[src/rtl/sys_bus_pkg.sv]
// Shared types and constants for the sys_bus_ic system-bus interconnect.
package sys_bus_pkg;

    localparam int DATA_W = 32;
    localparam int BE_W   = 4;

    localparam logic [DATA_W-1:0] ERR_DATA_DEFAULT = 32'hBADB_0BAD;

    typedef enum logic [1:0] {
        IDLE = 2'd0,
        BUSY = 2'd1,
        RESP = 2'd2
    } bus_state_e;

endpackage

[src/rtl/sys_bus_timeout.sv]
// Slave-response watchdog: counts waiting cycles, flags expiry at TIMEOUT-1.
module sys_bus_timeout #(
    parameter int TIMEOUT = 16
) (
    input  logic clk,
    input  logic rst_n,
    input  logic clr,
    input  logic en,
    output logic expired
);

    localparam int CNT_W = $clog2(TIMEOUT) + 1;

    logic [CNT_W-1:0] cnt_r;

    // Wait-cycle counter; clear wins over enable.
    always_ff @(posedge clk or negedge rst_n) begin
        if (!rst_n) begin
            cnt_r <= '0;
        end else if (clr) begin
            cnt_r <= '0;
        end else if (en) begin
            cnt_r <= cnt_r + CNT_W'(1);
        end else begin
            cnt_r <= cnt_r;
        end
    end

    assign expired = (cnt_r == CNT_W'(TIMEOUT - 1));

endmodule

[src/rtl/sys_bus_ic.sv]
// System-bus interconnect: routes one LSU transaction at a time to a slave chosen by addr[31:SEL_LSB].
// Optional first-error address capture is enabled by defining SYS_BUS_ERR_CAPTURE_EN.
module sys_bus_ic
    import sys_bus_pkg::*;
#(
    parameter int                    N_SLAVES   = 8,
    parameter int                    SEL_LSB    = 24,
    parameter logic [N_SLAVES-1:0]   SLAVE_MASK = N_SLAVES'(8'hFF),
    parameter int                    TIMEOUT    = 16,
    parameter logic [DATA_W-1:0]     ERR_DATA   = ERR_DATA_DEFAULT
) (
    input  logic                       clk_i,
    input  logic                       resetn_i,
    input  logic                       m_req_i,
    input  logic                       m_we_i,
    input  logic [BE_W-1:0]            m_be_i,
    input  logic [DATA_W-1:0]          m_addr_i,
    input  logic [DATA_W-1:0]          m_wd_i,
    output logic [DATA_W-1:0]          m_rd_o,
    output logic                       m_ready_o,
    output logic                       m_err_o,
    output logic [N_SLAVES-1:0]        s_req_o,
    output logic                       s_we_o,
    output logic [BE_W-1:0]            s_be_o,
    output logic [DATA_W-1:0]          s_addr_o,
    output logic [DATA_W-1:0]          s_wd_o,
    input  logic [DATA_W*N_SLAVES-1:0] s_rd_i,
    input  logic [N_SLAVES-1:0]        s_ready_i
`ifdef SYS_BUS_ERR_CAPTURE_EN
    ,
    output logic                       err_valid_o,
    output logic [DATA_W-1:0]          err_addr_o,
    input  logic                       err_clr_i
`endif
);

    localparam int                IDX_W    = DATA_W - SEL_LSB;
    localparam logic [DATA_W-1:0] LOW_MASK = (32'd1 << SEL_LSB) - 32'd1;

    bus_state_e          state_r, state_nxt_s;
    logic [IDX_W-1:0]    idx_r, idx_nxt_s, req_idx_s;
    logic                req_mapped_s, sel_ready_s, expired_s;
    logic [DATA_W-1:0]   sel_rd_s, rd_r, rd_nxt_s, addr_r, wd_r;
    logic                err_r, err_nxt_s, ready_r, we_r;
    logic [BE_W-1:0]     be_r;
    logic [N_SLAVES-1:0] s_req_r, s_req_nxt_s;

    assign req_idx_s = m_addr_i[DATA_W-1:SEL_LSB];

    // AND-OR decode: out-of-range indices match no slave and so read as unmapped.
    always_comb begin
        req_mapped_s = 1'b0;
        sel_ready_s  = 1'b0;
        sel_rd_s     = '0;
        for (int i = 0; i < N_SLAVES; i++) begin
            req_mapped_s = req_mapped_s | ((32'(req_idx_s) == 32'(i)) & SLAVE_MASK[i]);
            sel_ready_s  = sel_ready_s  | ((32'(idx_r) == 32'(i)) & s_ready_i[i]);
            sel_rd_s     = sel_rd_s | ({DATA_W{32'(idx_r) == 32'(i)}} & s_rd_i[DATA_W*i +: DATA_W]);
        end
    end

    // Next-state and response-data selection; slave ready takes priority over expiry.
    always_comb begin
        state_nxt_s = state_r;
        idx_nxt_s   = idx_r;
        rd_nxt_s    = rd_r;
        err_nxt_s   = err_r;
        case (state_r)
            IDLE: begin
                if (m_req_i) begin
                    idx_nxt_s = req_idx_s;
                    if (req_mapped_s) begin
                        state_nxt_s = BUSY;
                        err_nxt_s   = 1'b0;
                    end else begin
                        state_nxt_s = RESP;
                        err_nxt_s   = 1'b1;
                        rd_nxt_s    = ERR_DATA;
                    end
                end else begin
                    state_nxt_s = IDLE;
                end
            end
            BUSY: begin
                if (sel_ready_s) begin
                    state_nxt_s = RESP;
                    rd_nxt_s    = sel_rd_s;
                    err_nxt_s   = 1'b0;
                end else if (expired_s) begin
                    state_nxt_s = RESP;
                    rd_nxt_s    = ERR_DATA;
                    err_nxt_s   = 1'b1;
                end else begin
                    state_nxt_s = BUSY;
                end
            end
            RESP:    state_nxt_s = IDLE;
            default: state_nxt_s = IDLE;
        endcase
    end

    // One-hot slave request for the coming cycle, so s_req_o comes straight from a flop.
    always_comb begin
        s_req_nxt_s = '0;
        for (int i = 0; i < N_SLAVES; i++) begin
            s_req_nxt_s[i] = (state_nxt_s == BUSY) && (32'(idx_nxt_s) == 32'(i));
        end
    end

    // State, response and request registers.
    always_ff @(posedge clk_i or negedge resetn_i) begin
        if (!resetn_i) begin
            state_r <= IDLE;
            idx_r   <= '0;
            rd_r    <= '0;
            err_r   <= 1'b0;
            ready_r <= 1'b0;
            s_req_r <= '0;
        end else begin
            state_r <= state_nxt_s;
            idx_r   <= idx_nxt_s;
            rd_r    <= rd_nxt_s;
            err_r   <= err_nxt_s;
            ready_r <= (state_nxt_s == RESP);
            s_req_r <= s_req_nxt_s;
        end
    end

    // Transaction attributes are latched once on acceptance and stay stable through BUSY.
    always_ff @(posedge clk_i or negedge resetn_i) begin
        if (!resetn_i) begin
            addr_r <= '0;
            wd_r   <= '0;
            be_r   <= '0;
            we_r   <= 1'b0;
        end else if ((state_r == IDLE) && m_req_i) begin
            addr_r <= m_addr_i;
            wd_r   <= m_wd_i;
            be_r   <= m_be_i;
            we_r   <= m_we_i;
        end else begin
            addr_r <= addr_r;
            wd_r   <= wd_r;
            be_r   <= be_r;
            we_r   <= we_r;
        end
    end

    sys_bus_timeout #(
        .TIMEOUT (TIMEOUT)
    ) u_timeout (
        .clk     (clk_i),
        .rst_n   (resetn_i),
        .clr     (state_r == IDLE),
        .en      ((state_r == BUSY) && !sel_ready_s),
        .expired (expired_s)
    );

    assign m_rd_o    = rd_r;
    assign m_ready_o = ready_r;
    assign m_err_o   = err_r;
    assign s_req_o   = s_req_r;
    assign s_we_o    = we_r;
    assign s_be_o    = be_r;
    assign s_addr_o  = addr_r & LOW_MASK;
    assign s_wd_o    = wd_r;

`ifdef SYS_BUS_ERR_CAPTURE_EN
    logic              err_valid_r, err_evt_s;
    logic [DATA_W-1:0] err_addr_r, err_evt_addr_s;

    // Unmapped errors are known while still in IDLE, before addr_r has been loaded.
    assign err_evt_s      = (state_nxt_s == RESP) && err_nxt_s;
    assign err_evt_addr_s = (state_r == IDLE) ? m_addr_i : addr_r;

    // Sticky first-error capture; a clear coinciding with a new error re-arms on that error.
    always_ff @(posedge clk_i or negedge resetn_i) begin
        if (!resetn_i) begin
            err_valid_r <= 1'b0;
            err_addr_r  <= '0;
        end else if (err_evt_s && (!err_valid_r || err_clr_i)) begin
            err_valid_r <= 1'b1;
            err_addr_r  <= err_evt_addr_s;
        end else if (err_clr_i) begin
            err_valid_r <= 1'b0;
            err_addr_r  <= '0;
        end else begin
            err_valid_r <= err_valid_r;
            err_addr_r  <= err_addr_r;
        end
    end

    assign err_valid_o = err_valid_r;
    assign err_addr_o  = err_addr_r;
`endif

endmodule

[config.mk]
export PLATFORM = ihp-sg13g2
export DESIGN_NAME = sys_bus_ic
export DESIGN_NICKNAME = d
export VERILOG_FILES = /design/src/rtl/sys_bus_pkg.sv /design/src/rtl/sys_bus_timeout.sv /design/src/rtl/sys_bus_ic.sv
export SDC_FILE = /design/constraint.sdc
export NUM_CORES = 1
export LEC_CHECK = 0
export ABC_AREA = 1
export BUFFER_PORTS_ARGS = -buffer_cell sg13g2_buf_2
export CAP_MARGIN = 10
export CORE_MARGIN = 35
export CORE_UTILIZATION = 48
export CTS_CLUSTER_SIZE = 6
export DETAILED_ROUTE_END_ITERATION = 6
export PLACE_DENSITY = 0.91
export SLEW_MARGIN = 20
export SYNTH_ARGS = -nofsm -noshare
export SYNTH_HDL_FRONTEND = slang
export SYNTH_HIERARCHICAL = 1
export SYNTH_SLANG_ARGS = --single-unit
[constraint.sdc]
create_clock -name clk_i -period 3.8 [get_ports clk_i]
set_input_delay 0.19 -clock clk_i [delete_from_list [all_inputs] [get_ports clk_i]]
set_output_delay 0.19 -clock clk_i [all_outputs]
set_load 0.02 [all_outputs]
# Word-level counts from Yosys, hierarchy flattened
# Index checks and enable logic that the tools add are counted.
# Widths: inputs -> output; s select.
dict set report word_totals {
  wordCells 115
  latch_bits 0
  reg_bits 118
  memories 0
  mem_bits_rw 0
  out_inout_bits 111
  rom_bits 0
  inputBits 336
}
dict set report op_classes {
  n_bitwise 37
  mul 0
  addsub 1
  reduce_logical 19
  n_mux 19
  shift 0
  n_eq_ne 28
  magnitude_cmp 0
  n_div 0
}
# op count
set ops {}
lappend ops {{$and 32x32->32} 8}
lappend ops {{$or 32x32->32} 7}
lappend ops {{$mux 32} 4}
lappend ops {{$eq 8x3->1 const B} 12}
lappend ops {{$pmux 32 s2} 1}
lappend ops {{$eq 8x2->1 const B} 6}
lappend ops {{$eq 8x1->1 const B} 3}
lappend ops {{$logic_not 8->1} 3}
lappend ops {{$mux 8} 2}
lappend ops {{$or 1x1->1} 14}
lappend ops {{$logic_and 1x1->1} 10}
lappend ops {{$mux 5} 2}
lappend ops {{$and 1x1->1} 8}
lappend ops {{$mux 2} 4}
lappend ops {{$add 5x1->5 const B} 1}
lappend ops {{$eq 5x4->1 const B} 1}
lappend ops {{$eq 2x1->1 const B} 2}
lappend ops {{$mux 1} 4}
lappend ops {{$ne 2x2->1 const B} 2}
lappend ops {{$pmux 2 s2} 1}
lappend ops {{$reduce_and 4->1} 1}
lappend ops {{$reduce_bool 2->1} 2}
lappend ops {{$ne 3x3->1 const B} 1}
lappend ops {{$reduce_and 3->1} 1}
lappend ops {{other kinds (4)} 4}

# Depth between registers and ports, before layout
dict set report logic_depth {
  ltp_word 13
  depth_mapped 14
  ltp_nobuf 13
}

# Hierarchy
# Netlist, hierarchy kept.
# mod n_inst seq_area_each_um2 area_per_inst_um2 cells_per_inst
set modules_own_cells {}
lappend modules_own_cells {sys_bus_ic 1 5486.7 10849.4 622}
lappend modules_own_cells {sys_bus_timeout 1 244.9 430.0 25}

# Worst setup path after synthesis
# No wires, ideal clock.
dict set report synth_timing {
  path_type {reg2reg}
  start {reg idx_r[2]}
  end {reg rd_r[29] (netlist: m_rd_o[29])}
  path_stages_with_launch 15
  setup_ps 125
  t_arrival_ps 1106
  slack_ps 2569
  synth_period_minus_slack_ps 1231
  t_required_ps 3675
  path_buffers 3
  path_cell_list {dfrbpq_1 inv_4 nor2_2 nor2b_1 buf_4 nand3_1 nand2_1 nor2_2 nand2_2 o21ai_1 buf_4 nand2_2 buf_8 nor2_2 nor2_2}
}
dict set report synth_between {
  elab_chain_cells 11
  elab_cells_between_ends 42
  classes_between {8 x eq/ne; 2 x mux; 30 x bitwise; 2 x reduce/logical}
}
# item line_no
set synth_rtl {}
lappend synth_rtl {{from (decl)} sys_bus_ic.sv:41} ;# logic [IDX_W-1:0] idx_r, idx_nxt_s, req_idx_s;
lappend synth_rtl {{from (signal assigned)} sys_bus_ic.sv:121} ;# idx_r <= idx_nxt_s;
lappend synth_rtl {{$eq 8x1->1 / $logic_not 8->1 (equally long branches)} {sys_bus_ic.sv:57, sys_bus_ic.sv:58}}
lappend synth_rtl {{$and 1x1->1 / $and 32x32->32 (equally long branches)} {sys_bus_ic.sv:57, sys_bus_ic.sv:58}}
lappend synth_rtl {{$or 1x1->1 / $or 32x32->32 (equally long branches) (7 in series)} {sys_bus_ic.sv:57, sys_bus_ic.sv:58}}
lappend synth_rtl {{$ne 3x3->1 (no line) / $mux 32 (equally long branches)} -}
lappend synth_rtl {{$reduce_and 4->1 (no line) / $pmux 32 s2 (equally long branches)} -}
lappend synth_rtl {{to (signal assigned)} sys_bus_ic.sv:122} ;# rd_r <= rd_nxt_s;
lappend synth_rtl {{to (decl)} sys_bus_ic.sv:43} ;# logic [DATA_W-1:0] sel_rd_s, rd_r, rd_nxt_s, addr_r, wd_r;
# Several ways; a longest one is shown, not always the timed one.
# A chain may end at the register's enable or synchronous reset.

# Final worst setup path
dict set report layout_timing {
  start {reg idx_r[2]}
  end {reg rd_r[10] (netlist: m_rd_o[10])}
}
# Same word-level chain as after synthesis.

==> run metrics <==
synthesis-to-layout area growth 50.1%; most frequent cells in the layout buf_2, dfrbpq_1, a22oi_1; Die H 223 um; Pre-antenna DRT Iters 5; vias per cell 6.53; pins over their fanout limit 1; final WL 51.0 mm; Fill cells 892; Initial Util 0.500; Yosys warning count 4; share of post-route cells with drive strength above 1 0.465; cts bufs inserted 49; Clock transition at path regs 0.02 ns; Worst VDD drop 3.55 mV; worst slack, placed 1.81 ns; Clock Power Share 0.428; CTS Sinks 117; placed inst area 15300 um^2; Startpoint Class flip-flop; die width 223 um; Fin Hold WS 0.0166 ns; MaxCap Viol Count 0; Yosys top cell by area dfrbpq_1; port bufs 438; setup violators final 0; mapped cell area 11300 um^2; DRT iter0 DRCs 743; Final Max Tran Viols 0; DRC viols 0; Worst-Margin Slew 0.328 ns; setup TNS 0 ns; largest net degree at the start of global routing 17; Pleak 0.524 uW; Hold Path Origin m_wd_i[31]; #FFs+latches synth 117; gpl congestion 0.673; critical path type flip-flop to flip-flop; Final #Nets 1502; H-Tree Depth 5; all-layer global routing usage 0.126; sw frac 0.203; distinct cell type count after synthesis 27; data arrival time of the critical path 2.39 ns; clock skew 0.0217 ns; final period utilization 0.565; CP endpoint kind flip-flop; Hold Vio Cnt, Final 0; detailed-route via count 7668; HP Class input port to flip-flop; Metal2 wire length 23.5 mm; Root Buffer buf_8; ANT nets after route 0; Core Region 22600 um^2; Final min period 2.15 ns; syn_area_per_cell 17.4 um^2; outcome finished with violations; Synth area leaders dfrbpq_1, a22oi_1, mux2_1; Pint 3290 uW; post-DR wirelength/cell 43.4 um; first-pass GRT wire length 67.9 mm; Die Area 49900 um^2; initial antenna violation count 0; CTS resizes 0; antenna cells 0; number of core rows 39; tap cells 0; relative slew slack 0.869; sequential area share after synthesis 0.508; DP HPWL 42.0 mm; top cell type's share of synthesized area 0.508; Post-Synthesis Cells 647; sw power 839 uW; unrepaired setup endpoints after global routing no; Power, Total 4130 uW; pwr dens 244 nW/um^2; GR Overflow Total 0; Flop pwr share 0.446; setup slack after layout 1.65 ns; setup bufs post-CTS 0; Metal3 WL 24.2 mm; post-route cell area 16900 um^2; Fmax 466 MHz; CTS tree built; R2R Path Start idx_r[2]; maximum buffer depth of the clock tree 3; Ports 447; Metal4 WL 3.10 mm; CP Launch Point idx_r[2]; vias in the first global route 7430; violated checks max-fanout violations; Comb pwr share 0.126; worst-path fanout max 8; Worst Path Required 4.04 ns; commonest non-fill, non-tap cell in the layout buf_2; Skew-Pair Late Insertion Delay 0.37 ns
==> per-stage QoR <==
| step | std cells | utilization |
|---|---|---|
| 3_3_place_gp | 1113 | 0.679 |
| 5_1_grt | 1175 | 0.750 |
| 3_5_place_dp | 1113 | 0.679 |
| 2_1_floorplan | 654 | - |
| 6_report | 1175 | 0.750 |
| 4_1_cts | 1173 | 0.749 |
==> layer usage <==
layer | vias to the layer above | part of all wire | GRT usage
Metal1 | 3451 | - | -
Metal2 | 3684 | 0.46 | 0.287
Metal3 | 503 | 0.47 | 0.217
Metal4 | 30 | 0.061 | 0.00448
Metal5 | - | 0.0044 | 0
==> cells in the mapped netlist, drive strengths merged <==
| master | instances |
|---|---|
| a21o | 3 |
| a21oi | 10 |
| a22oi | 114 |
| and2 | 28 |
| buf | 49 |
| dfrbpq | 117 |
| inv | 33 |
| mux2 | 61 |
| nand2 | 70 |
| nand2b | 8 |
| nand3 | 34 |
| nand4 | 25 |
| nor2 | 44 |
| nor2b | 31 |
| nor3 | 4 |
| nor4 | 1 |
| o21ai | 14 |
| tielo | 1 |
==> power groups by stage <==
stage               registers, uW  logic, uW  clock network (uW)
floorplan                    1900        153                   0
global placement             1840        491                   0
detailed placement           1840        500                   0
CTS                          1840        511                1750
global route                 1850        547                1830
finish                       1840        519                1760
==> layout make-up <==
| class | count | area [um^2] | area share |
|---|---|---|---|
| Clock buffer | 49 | 1500 | 0.0888 |
| Tie cell | 8 | 58.1 | 0.00343 |
| Inverter | 33 | 185 | 0.0109 |
| Timing Repair Buffer | 510 | 4520 | 0.267 |
| Clock inverter | 11 | 59.9 | 0.00354 |
| Sequential cell | 117 | 5730 | 0.339 |
| Multi-Input combinational cell | 447 | 4880 | 0.288 |
==> sequential cells by signal, summed over array words and instances (netlist names) <==
signal and count:
addr_r 24, u_timeout/cnt_r 5, s_we_o 1, state_r 1, idx_r 8, s_req_o 8, m_err_o 1, m_rd_o 32
m_ready_o 1, s_be_o 4, s_wd_o 32
==> timing repair <==
action,CTS,global route
setup endpoints to repair,0,0
hold endpoints to repair,0,2
hold buffers,0,2
==> final timing paths <==
path                                           end  slack [ns]  cells after the start
worst max-delay path                    m_rd_o[10]        1.65                     13
worst min-delay path                    s_wd_o[31]        0.02                      2
worst max register to register          m_rd_o[10]        1.65                     13
worst min register to register  u_timeout/cnt_r[2]        0.29                      2
max in group asynchronous               addr_r[13]        2.68                      5
min in group asynchronous                s_be_o[2]        0.05                      1
==> cell families (layout without fill, tap and decap cells) <==
| family | Yosys count | in the layout | share of synthesized area |
|---|---|---|---|
| AOI/OAI and AO/OA | 141 | 141 | 0.133 |
| buffers and inverters | 82 | 603 | 0.0592 |
| DFF | 117 | 117 | 0.508 |
| muxes | 61 | 61 | 0.0981 |
| other | 1 | 8 | 0.000643 |
| and+or+nand+nor | 245 | 245 | 0.201 |
==> critical path, stage by stage, from the launching register on <==
cell      delay, ns
dfrbpq_1       0.21
inv_4          0.04
nor2_2         0.05
nor2b_1        0.29
nand2_1        0.13
inv_1          0.17
buf_1          0.17
buf_1          0.20
buf_1          0.20
buf_1          0.21
a22oi_1        0.14
nand4_1        0.10
nand2_1        0.06
nand2_1        0.04
(Power assumes the default switching activity.)
